--- src/rtl/key_event_unit.sv ---
// Keypad front end: synchronise and debounce raw buttons, turn debounced edges
// into {rel, code} events, and queue them in a small FIFO read one byte at a time.
module key_event_unit #(
    parameter int unsigned NUM_KEYS       = 4,
    parameter int unsigned TICK_DIV       = 50000,
    parameter int unsigned STABLE_SAMPLES = 8,
    parameter int unsigned FIFO_DEPTH     = 4
) (
    input  logic                clk,
    input  logic                rst,
    input  logic [NUM_KEYS-1:0] keys_raw,
    input  logic                ctrl_we,
    input  logic [7:0]          ctrl_din,
    input  logic                pop,
    output logic [7:0]          key_read,
    output logic                key_int,
    output logic [NUM_KEYS-1:0] key_state
);

    localparam int unsigned   TW        = (TICK_DIV > 1) ? $clog2(TICK_DIV) : 1;
    localparam int unsigned   AW        = (FIFO_DEPTH > 1) ? $clog2(FIFO_DEPTH) : 1;
    localparam logic [TW-1:0] TICK_LAST = TW'(TICK_DIV - 1);
    localparam logic [7:0]    CNT_LAST  = 8'(STABLE_SAMPLES - 1);
    localparam logic [AW:0]   FULL_CNT  = (AW+1)'(FIFO_DEPTH);

    logic [2:0]          r_ctrl;
    logic [NUM_KEYS-1:0] r_sync1, r_sync2;
    logic [TW-1:0]       r_tick_cnt;
    logic [7:0]          r_db_cnt [NUM_KEYS];
    logic [NUM_KEYS-1:0] r_stable;
    logic [NUM_KEYS-1:0] r_pend, r_pend_rel;
    logic [3:0]          r_mem [FIFO_DEPTH];
    logic [AW-1:0]       r_wr_ptr, r_rd_ptr;
    logic [AW:0]         r_count;
    logic                r_ovf;
    logic                r_int;

    logic                w_tick;
    logic [NUM_KEYS-1:0] w_toggle;
    logic [NUM_KEYS-1:0] w_pend_nxt, w_rel_nxt;
    logic                w_found;
    logic                w_push_req;
    logic [2:0]          w_push_code;
    logic                w_push_rel;
    logic                w_clear, w_disable;
    logic                w_empty, w_full;
    logic                w_pop_ok, w_push_ok, w_drop;
    logic [3:0]          w_head;
    logic                w_unused_ctrl;

    assign w_clear       = ctrl_we & ctrl_din[7];
    assign w_disable     = ctrl_we & ~ctrl_din[0];
    assign w_unused_ctrl = ^ctrl_din[6:3];
    assign w_tick        = (r_tick_cnt == TICK_LAST);

    always_ff @(posedge clk or posedge rst) begin
        if (rst) begin
            r_ctrl     <= '0;
            r_sync1    <= '0;
            r_sync2    <= '0;
            r_tick_cnt <= '0;
        end else begin
            r_sync1    <= keys_raw;
            r_sync2    <= r_sync1;
            r_tick_cnt <= w_tick ? '0 : r_tick_cnt + TW'(1);
            if (ctrl_we)
                r_ctrl <= ctrl_din[2:0];
        end
    end

    always_ff @(posedge clk or posedge rst) begin
        if (rst) begin
            r_stable <= '0;
            for (int unsigned k = 0; k < NUM_KEYS; k++)
                r_db_cnt[k] <= '0;
        end else if (w_tick) begin
            for (int unsigned k = 0; k < NUM_KEYS; k++) begin
                if (r_sync2[k] == r_stable[k]) begin
                    r_db_cnt[k] <= '0;
                end else if (r_db_cnt[k] == CNT_LAST) begin
                    r_stable[k] <= r_sync2[k];
                    r_db_cnt[k] <= '0;
                end else begin
                    r_db_cnt[k] <= r_db_cnt[k] + 8'd1;
                end
            end
        end
    end

    always_comb begin
        w_toggle = '0;
        for (int unsigned k = 0; k < NUM_KEYS; k++)
            w_toggle[k] = w_tick && (r_sync2[k] != r_stable[k]) && (r_db_cnt[k] == CNT_LAST);
    end

    // Drain the lowest pending key first; a fresh toggle on the same key wins over its drain.
    always_comb begin
        w_pend_nxt  = r_pend;
        w_rel_nxt   = r_pend_rel;
        w_found     = 1'b0;
        w_push_req  = 1'b0;
        w_push_code = '0;
        w_push_rel  = 1'b0;
        for (int unsigned k = 0; k < NUM_KEYS; k++) begin
            if (!w_found && r_pend[k]) begin
                w_found       = 1'b1;
                w_push_req    = 1'b1;
                w_push_code   = 3'(k);
                w_push_rel    = r_pend_rel[k];
                w_pend_nxt[k] = 1'b0;
            end
        end
        for (int unsigned k = 0; k < NUM_KEYS; k++) begin
            if (r_ctrl[0] && w_toggle[k]) begin
                if (!r_stable[k]) begin
                    w_pend_nxt[k] = 1'b1;
                    w_rel_nxt[k]  = 1'b0;
                end else if (r_ctrl[2]) begin
                    w_pend_nxt[k] = 1'b1;
                    w_rel_nxt[k]  = 1'b1;
                end
            end
        end
        if (w_clear || w_disable)
            w_pend_nxt = '0;
    end

    always_ff @(posedge clk or posedge rst) begin
        if (rst) begin
            r_pend     <= '0;
            r_pend_rel <= '0;
        end else begin
            r_pend     <= w_pend_nxt;
            r_pend_rel <= w_rel_nxt;
        end
    end

    assign w_empty   = (r_count == '0);
    assign w_full    = (r_count == FULL_CNT);
    assign w_pop_ok  = pop && !w_empty;
    assign w_push_ok = w_push_req && (!w_full || w_pop_ok);
    assign w_drop    = w_push_req && w_full && !w_pop_ok;

    always_ff @(posedge clk or posedge rst) begin
        if (rst) begin
            r_wr_ptr <= '0;
            r_rd_ptr <= '0;
            r_count  <= '0;
            r_ovf    <= 1'b0;
            r_int    <= 1'b0;
            for (int unsigned i = 0; i < FIFO_DEPTH; i++)
                r_mem[i] <= '0;
        end else if (w_clear) begin
            r_wr_ptr <= '0;
            r_rd_ptr <= '0;
            r_count  <= '0;
            r_ovf    <= 1'b0;
            r_int    <= 1'b0;
        end else begin
            r_int <= w_push_ok && r_ctrl[1];
            if (w_push_ok) begin
                r_mem[r_wr_ptr] <= {w_push_rel, w_push_code};
                r_wr_ptr        <= r_wr_ptr + AW'(1);
            end
            if (w_pop_ok)
                r_rd_ptr <= r_rd_ptr + AW'(1);
            if (w_push_ok && !w_pop_ok)
                r_count <= r_count + (AW+1)'(1);
            else if (!w_push_ok && w_pop_ok)
                r_count <= r_count - (AW+1)'(1);
            if (w_drop)
                r_ovf <= 1'b1;
        end
    end

    assign w_head    = r_mem[r_rd_ptr];
    assign key_read  = {!w_empty, r_ovf, w_empty ? 1'b0 : w_head[3], 2'b00,
                        w_empty ? 3'b000 : w_head[2:0]};
    assign key_int   = r_int;
    assign key_state = r_stable;

endmodule

--- config.mk ---
export PLATFORM = ihp-sg13g2
export DESIGN_NAME = key_event_unit
export DESIGN_NICKNAME = d
export VERILOG_FILES = /design/src/rtl/key_event_unit.sv
export SDC_FILE = /design/constraint.sdc
export NUM_CORES = 1
export LEC_CHECK = 0
export BUFFER_PORTS_ARGS = -buffer_cell sg13g2_buf_2
export CAP_MARGIN = 20
export CORE_UTILIZATION = 60
export DETAILED_ROUTE_END_ITERATION = 8
export GPL_ROUTABILITY_DRIVEN = 1
export PLACE_DENSITY = 0.79
export SLEW_MARGIN = 20
export SYNTH_ARGS = -nofsm -noshare
export SYNTH_HDL_FRONTEND = slang
export SYNTH_SLANG_ARGS = --single-unit
export TNS_END_PERCENT = 30
--- constraint.sdc ---
create_clock -name clk -period 3.3 [get_ports clk]
set_clock_uncertainty 0.2 [all_clocks]
set_input_delay 0.66 -clock clk [delete_from_list [all_inputs] [get_ports clk]]
set_output_delay 0.66 -clock clk [all_outputs]
set_load 0.01 [all_outputs]
==> results.cfg, run 1 <==
[outcome]
status = finished, violations left
violations = hold timing, fanout limit

[detailed_routing]
routedWlPerCell_microns = 23.1
drc = 0
route.vias.total = 3414
via_per_inst = 6.47
final_antenna_net_count = 0
drt_iter0_markers = 201
drtPass1Iterations = 4
wirelength_microns = 12200

[sta]
slew_violations = 0
holdWs_ns = -0.00179
clock.fmax_mhz = 478
setup_tns_ns = 0
grt_setup_unrepaired = no
finalHoldViolCount = 1
worst-slew-pin-transition_ns = 0.413
finalSetupViolations = 0
finalCriticalPeriod_ns = 2.09
drv_fanout = 1
slew-limit-headroom_pct = 83.5
fin_crit_sh_pct = 63.4

[die]
die_area_sq_um = 23900
tap-cell-count = 0
rows = 31
die_height_microns = 155
pin_count = 29
core_area_sq_um = 13900
start_util_pct = 61.4
die_x_microns = 155

[cts]
cts_buffers = 17
h-tree-depth = 4
cts_tree = done
clock_latency_ns = 0.34
cts.sinks = 92
clock_path_buffers = 2
path_clk_slew_ns = 0.03
post_cts_resized = 0
cts_root_buf = buf_4

[global_routing]
gr-total-overflow = 0
grt_pass1_wl_microns = 20400
antenna_found_initial = 0
grt_pass1_vias = 3406
grt_use_total_pct = 7.28
grt_max_degree = 17

[finish]
multi_input_area_sq_um = 3490
seq_area_sq_um = 4510
area_delta_synth_final_pct = 4.95
layout.nets = 542
fin_area_sq_um = 9000
drive_above_1_share_pct = 8.90
n_fill_cell = 679
num_antenna_cells = 0
postLayoutCoreUtil_pct = 64.5

[pwr]
ir_drop_mv = 6.71
p_leak_nw = 359
power_density_nw_per_um2 = 247

[critical_path]
worstPathRequired_ns = 3.30
worstReg2RegEnd = r_db_cnt[30]
crit_type = reg2reg
critPathLaunchType = flop
reg2regPathDepth = 7
timing.rr.start = r_tick_cnt[0]
arrival_ns = 2.09
crit_fanout = 8
critPathCaptureType = flop
r2r_setup_slack_ns = 1.21

[logic_synthesis]
syn_avg_cell_area_sq_um = 17.7
dominantRegCellSynth = dfrbpq_1
syn-cell-area_sq_um = 8570
ys_ff_latch = 92
yosysWarningCount = 1
syn_inst = 485
ys_types = 35
ys_seq_area_share_pct = 52.6

[placed_design]
portBuffers = 21
postPlaceCellArea_sq_um = 8530
finalWeightedCongestion = 0.468
dp_hpwl_microns = 8810

[flow_run]
cap_violations = 0

[hold_path]
hold_depth = 0
min_from = r_sync1[0]
hold-path-endpoint = r_sync2[0]
holdCritPathClass = reg2reg
## registers in the layout, summed over array words and instances, names as in the netlist
signal      count
r_tick_cnt     16
r_sync2         4
r_pend          4
r_mem          12
r_db_cnt       32
r_wr_ptr        2
key_int         1
r_count         3
r_rd_ptr        2
r_ovf           1
r_pend_rel      4
r_sync1         4
key_state       4
r_ctrl          3
## cells by family after synthesis
logic type,after synthesis,share of synthesized area [%]
AND/OR/NAND/NOR,209,22.6
flip-flops,92,52.6
AO/OA/AOI/OAI,88,9.71
buffers and inverters,54,6.60
XOR/XNOR,22,3.73
multiplexers,19,4.72
other,1,0.0847
## timing repair
| action | CTS | global route |
|---|---|---|
| hold buffers | 3 | 0 |
| hold endpoints to repair | 3 | 0 |
| setup buffers | 0 | 0 |
## Yosys cell counts, drive strengths merged (9+ instances only)
cell / n / area, sq um
dfrbpq: 92 / 4510
o21ai: 61 / 553
nand2: 42 / 305
nor2: 39 / 287
buf: 32 / 446
inv: 22 / 120
nor2b: 22 / 203
nand2b: 18 / 180
a21oi: 16 / 145
mux2: 16 / 290
and2: 15 / 136
nor3: 14 / 156
nand4: 13 / 142
xnor2: 13 / 189
nor4: 11 / 120
nand3: 9 / 81.6
xor2: 9 / 131
## power by group
part	switching [W]	internal [W]
sequential	0.00000855	0.00152
clock	0.000267	0.000369
combinational	0.0000343	0.0000255
## through the flow
| stage | power (W) | cells | setup WS, ns |
|---|---|---|---|
| floorplan | 0.00159 | 487 | 0.644 |
| global placement | 0.00160 | 504 | 1.27 |
| detailed placement | 0.00160 | 504 | 1.24 |
| CTS | 0.00224 | 528 | 1.21 |
| global route | 0.00229 | 528 | 1.05 |
| finish | 0.00223 | 528 | 1.21 |
## critical path, stage by stage, from the launching register on
cell and delay (ns):
dfrbpq_1 0.22, and4_1 0.24, nand4_1 0.29, buf_1 0.23, nor2_2 0.19, buf_1 0.21, nand2b_1 0.23, o21ai_1 0.13
## metal layers
layer | vias up | track usage (%) | wire length, microns
Metal1 | 1820 | - | -
Metal2 | 1561 | 19.0 | 6850
Metal3 | 33 | 11.1 | 5200
Metal4 | 0 | 0 | 130
Metal5 | - | 0 | 0
## area by class of cell
type | instances | share of cell area [%]
clock buffer | 17 | 4.36
clock inverter | 4 | 0.242
inverter | 22 | 1.33
multi-input combinational | 338 | 38.8
sequential | 92 | 50.1
tie | 3 | 0.242
timing repair buffer | 52 | 4.92
## worst max path at each step
stage	start	to	slack, ns	cells after the start
global route	r_tick_cnt[0]	r_db_cnt[27]	1.05	7
detailed placement	r_tick_cnt[0]	r_db_cnt[25]	1.24	7
CTS	r_tick_cnt[0]	r_db_cnt[31]	1.21	7
global placement	r_tick_cnt[0]	r_db_cnt[30]	1.27	7
finish	r_tick_cnt[0]	r_db_cnt[30]	1.21	7
floorplan	rst	key_int	0.64	1
## cell usage in the layout (no fill, tap or decap), types with 10 or more instances in the layout
cell / instances
buf_8: 16
xnor2_1: 13
mux2_1: 16
nor2b_1: 21
a21oi_1: 16
nor3_1: 10
nor4_1: 11
nor2_1: 38
inv_1: 26
and2_1: 15
o21ai_1: 61
nand2b_1: 15
dfrbpq_1: 92
buf_2: 21
nand4_1: 13
nand2_1: 42
buf_1: 28
No activity file was read; power rests on OpenSTA's default activity.
==> run 2: changes to the inputs <==
- clock period: 3.3 -> 2.2 ns (I/O delays scaled with it)
==> results.cfg, run 2 (same netlist as run 1, synthesis figures left out) <==
[outcome]
status = finished, violations left
violations = fanout limit

[global_routing]
grt_use_total_pct = 7.48
antenna_found_initial = 0
gr-total-overflow = 0
grt_pass1_vias = 3511
grt_pass1_wl_microns = 21200
grt_max_degree = 17

[detailed_routing]
routedWlPerCell_microns = 23.4
drtPass1Iterations = 4
drt-metal2-wl_microns = 6980
drc = 0
wirelength_microns = 12500
via_per_inst = 6.39
drt_iter0_markers = 236
wl_metal4_microns = 360
final_antenna_net_count = 0
wl_metal3_microns = 5170
route.vias.total = 3427

[hold_path]
holdCritPathClass = reg2reg
hold_depth = 0
min_from = r_sync1[3]
hold-path-endpoint = r_sync2[3]

[cts]
clock_path_buffers = 2
cts.sinks = 92
cts_tree = done
clock_latency_ns = 0.33
cts_buffers = 17
post_cts_resized = 0
cts_root_buf = buf_4
path_clk_slew_ns = 0.03
cts_setup_buffers = 0
h-tree-depth = 4

[finish]
max_flop_register = r_db_cnt
multi_input_area_sq_um = 3490
n_fill_cell = 675
seq_area_sq_um = 4510
layout_common_cells = dfrbpq_1 (92), o21ai_1 (61), nand2_1 (42), nor2_1 (38), buf_1 (30)
mostFrequentLayoutCell = dfrbpq_1
drive_above_1_share_pct = 9.33
area_delta_synth_final_pct = 6.12
final_cell_count_no_fill = 536
layout.nets = 550
top_regs = r_db_cnt (32), r_tick_cnt (16), r_mem (12)
largest_reg_flops = 32
num_antenna_cells = 0

[die]
pin_count = 29
start_util_pct = 61.4
core_area_sq_um = 13900
die_height_microns = 155
die_area_sq_um = 23900
rows = 31
die_x_microns = 155
tap-cell-count = 0

[critical_path]
reg2regPathDepth = 6
cp_common_cell = nand4_1
timing.rr.start = r_tick_cnt[0]
worstReg2RegEnd = r_pend_rel[3]
worstPathRequired_ns = 2.20
crit_chain = and4_1 > nand4_1 > buf_1 > nor3_2 > nand4_1 > a22oi_1
slowest_delay_ns = 0.24
crit_fanout = 8
critPathLaunchType = flop
crit_type = reg2reg
arrival_ns = 1.75
critPathCaptureType = flop
cp_slowest_cell = and4_1
r2r_setup_slack_ns = 0.45

[sta]
finalSetupViolations = 0
setup_tns_ns = 0
holdWs_ns = 0.00137
fin_crit_sh_pct = 79.6
drv_fanout = 1
slew_violations = 0
worst-slew-pin-transition_ns = 0.309
slew-limit-headroom_pct = 87.7
clock.fmax_mhz = 571
finalHoldViolCount = 0
grt_setup_unrepaired = no
finalCriticalPeriod_ns = 1.75

[placed_design]
dp_hpwl_microns = 9220
dp.cells = 508
finalWeightedCongestion = 0.463
portBuffers = 21

[pwr]
ir_drop_mv = 5.43
p_leak_nw = 353
power_density_nw_per_um2 = 366

[flow_run]
cap_violations = 0
-- run 2: worst max-delay path: cells and delay by family, from the launching register on --
family | cells | cell delay, ns
AO/OA/AOI/OAI | 1 | 0.11
buffers and inverters | 1 | 0.23
flip-flops | 1 | 0.22
AND/OR/NAND/NOR | 4 | 0.86
-- run 2: final cells by class --
type / count / area share (%)
clock buffer: 17 / 4.31
clock inverter: 4 / 0.239
multi-input combinational: 338 / 38.4
inverter: 22 / 1.34
timing repair buffer: 60 / 5.94
sequential: 92 / 49.6
tie: 3 / 0.239
-- run 2: worst max-delay path by stage --
stage / from / end / slack (ns) / depth (start not counted)
floorplan: rst / key_int / 0.55 / 1
global placement: r_tick_cnt[0] / r_pend_rel[3] / 0.49 / 6
detailed placement: r_tick_cnt[2] / r_pend_rel[3] / 0.46 / 6
CTS: r_tick_cnt[0] / r_pend_rel[3] / 0.44 / 6
global route: r_tick_cnt[0] / r_pend_rel[2] / 0.31 / 6
finish: r_tick_cnt[0] / r_pend_rel[3] / 0.45 / 6
-- run 2: per-stage QoR --
stage / worst slack (ns) / area [sq um] / total power [W] / util, %
after global placement: 0.487 / 8570 / 0.00240 / 61.4
after floorplan: 0.549 / 8590 / 0.00237 / -
after global routing: 0.313 / 9100 / 0.00343 / 65.2
after CTS: 0.440 / 9100 / 0.00336 / 65.2
after detailed placement: 0.455 / 8570 / 0.00240 / 61.4
final: 0.449 / 9100 / 0.00333 / 65.2
-- run 2: repair_timing --
item                                   4_1_cts  5_1_grt
endpoints found under the hold margin        7        0
setup endpoints to repair                    0        0
hold buffers                                 7        0
-- run 2: layer usage --
metal | vias up | GRT usage, % | part of all wire (%)
Metal2 | 1531 | 20.5 | 56
Metal1 | 1834 | - | -
Metal3 | 60 | 10.6 | 41
Metal5 | - | 0 | 0.26
Metal4 | 2 | 0 | 2.9
-- run 2: power breakdown --
part | switching (W) | internal, W
sequential | 0.0000125 | 0.00228
clock | 0.000391 | 0.000553
combinational | 0.0000524 | 0.0000431
==> run 3: changes to the inputs <==
- CORE_UTILIZATION: 60 -> 54
- PLACE_DENSITY: 0.79 -> 0.74
- clock period: 2.2 -> 1.6 ns (I/O delays scaled with it)
==> results.cfg, run 3 (same netlist as run 1, synthesis figures left out) <==
[pwr]
ir_drop_mv = 6.60
p_leak_nw = 417
finalPower_w = 0.00461
power_density_nw_per_um2 = 493

[cts]
clock_path_buffers = 2
cts_tree = done
cts.sinks = 92
clock_latency_ns = 0.33
h-tree-depth = 4
cts_buffers = 17
cts_root_buf = buf_4
path_clk_slew_ns = 0.03

[global_routing]
grt_pass1_wl_microns = 21200
grt_use_total_pct = 6.86
grt_pass1_vias = 3576
antenna_found_initial = 0
grt_max_degree = 17
gr-total-overflow = 0

[sta]
slew-limit-headroom_pct = 87.8
worst-slew-pin-transition_ns = 0.306
holdWs_ns = -0.00192
fin_crit_sh_pct = 94.1
drv_fanout = 1
finalHoldViolCount = 1
clock.fmax_mhz = 664
slew_violations = 0
finalSetupViolations = 0
setup_tns_ns = 0
grt_setup_unrepaired = yes
finalCriticalPeriod_ns = 1.51

[outcome]
violations = hold timing, fanout limit
status = finished, violations left

[placed_design]
portBuffers = 21
finalWeightedCongestion = 0.461
dp_hpwl_microns = 9370
dp.cells = 519

[critical_path]
cp_slowest_cell = dfrbpq_2
worstReg2RegEnd = r_db_cnt[30]
crit_fanout = 5
critPathLaunch = r_rd_ptr[0]
timing.rr.start = r_tick_cnt[14]
arrival_ns = 0.99
critPathLaunchType = flop
slowest_delay_ns = 0.25
critPathCaptureType = primary output
r2r_setup_slack_ns = 0.10
worst-path-buf-inv = 1
reg2regPathDepth = 9
worstPathRequired_ns = 1.08
crit_type = reg2out
path_delay_family = flip-flops
crit_chain = mux4_1 > and2_1 > buf_2

[finish]
largest_reg_flops = 32
final_cell_count_no_fill = 558
seq_area_sq_um = 4510
max_flop_register = r_db_cnt
postLayoutCoreUtil_pct = 61.7
n_fill_cell = 762
mostFrequentLayoutCell = dfrbpq_1
drive_above_1_share_pct = 12.2
layout.nets = 572
layout_common_cells = dfrbpq_1 (91), o21ai_1 (61), nand2_1 (42), nor2_1 (38), buf_2 (35)
multi_input_area_sq_um = 3490
area_delta_synth_final_pct = 9.10
top_regs = r_db_cnt (32), r_tick_cnt (16), r_mem (12)
num_antenna_cells = 0

[detailed_routing]
via_per_inst = 6.38
routedWlPerCell_microns = 22.9
drtPass1Iterations = 4
drt_iter0_markers = 243
drc = 0
wirelength_microns = 12800
final_antenna_net_count = 0
route.vias.total = 3562

[hold_path]
min_from = r_sync1[2]
holdCritPathClass = reg2reg
hold-path-endpoint = r_sync2[2]
hold_depth = 0

[die]
pin_count = 29
tap-cell-count = 0
rows = 32
core_area_sq_um = 15200
die_height_microns = 161
start_util_pct = 56.6
die_area_sq_um = 25900
die_x_microns = 161

[flow_run]
cap_violations = 0
==> run 3: worst max path at each step <==
stage / end / slack, ns / cells past startpoint
finish: key_read[1] / 0.09 / 3
global route: r_db_cnt[25] / -0.03 / 9
CTS: key_read[1] / 0.07 / 3
detailed placement: r_db_cnt[29] / 0.11 / 8
global placement: r_db_cnt[3] / 0.11 / 7
floorplan: key_int / 0.07 / 1
==> run 3: final cells by class <==
type,instances,share of cell area [%]
clock buffer,17,4.19
clock inverter,4,0.233
inverter,22,1.30
multi-input combinational,338,37.3
sequential,92,48.2
tie,3,0.233
timing repair buffer,82,8.50
==> run 3: worst register-to-register path, delay by kind of cell (launching register included) <==
kind	cells	stage delay, ns
and+or+nand+nor	4	0.40
buffers and inverters	4	0.48
DFF	1	0.20
AOI/OAI and AO/OA	1	0.10
==> run 3: power breakdown <==
group / internal (W) / switching [W]
Combinational: 0.0000672 / 0.0000701
Clock: 0.000761 / 0.000559
Sequential: 0.00314 / 0.0000202
Total: 0.00396 / 0.000649
==> run 3: layer usage <==
metal	part of all wire [%]	vias up	global-route usage, %	wire [microns]
Metal1	-	1877	-	-
Metal2	56	1616	18.4	7190
Metal3	41	69	10.0	5280
Metal4	2.4	0	0.0524	302
Metal5	0	-	0	0
==> run 3: timing repair <==
item	in CTS	in global routing
hold buffers	11	0
pin swaps	0	5
hold endpoints to repair	11	0
gates cloned	0	0
setup buffers	0	7
endpoints found under the setup margin	3	16
gates resized for setup	1	2
==> run 3: through the flow <==
step           worst slack, ns  cell area [sq um]
6_report                0.0945               9350
5_1_grt                -0.0297               9350
4_1_cts                 0.0719               9280
3_5_place_dp             0.111               8690
3_3_place_gp             0.106               8690
2_1_floorplan           0.0690               8590
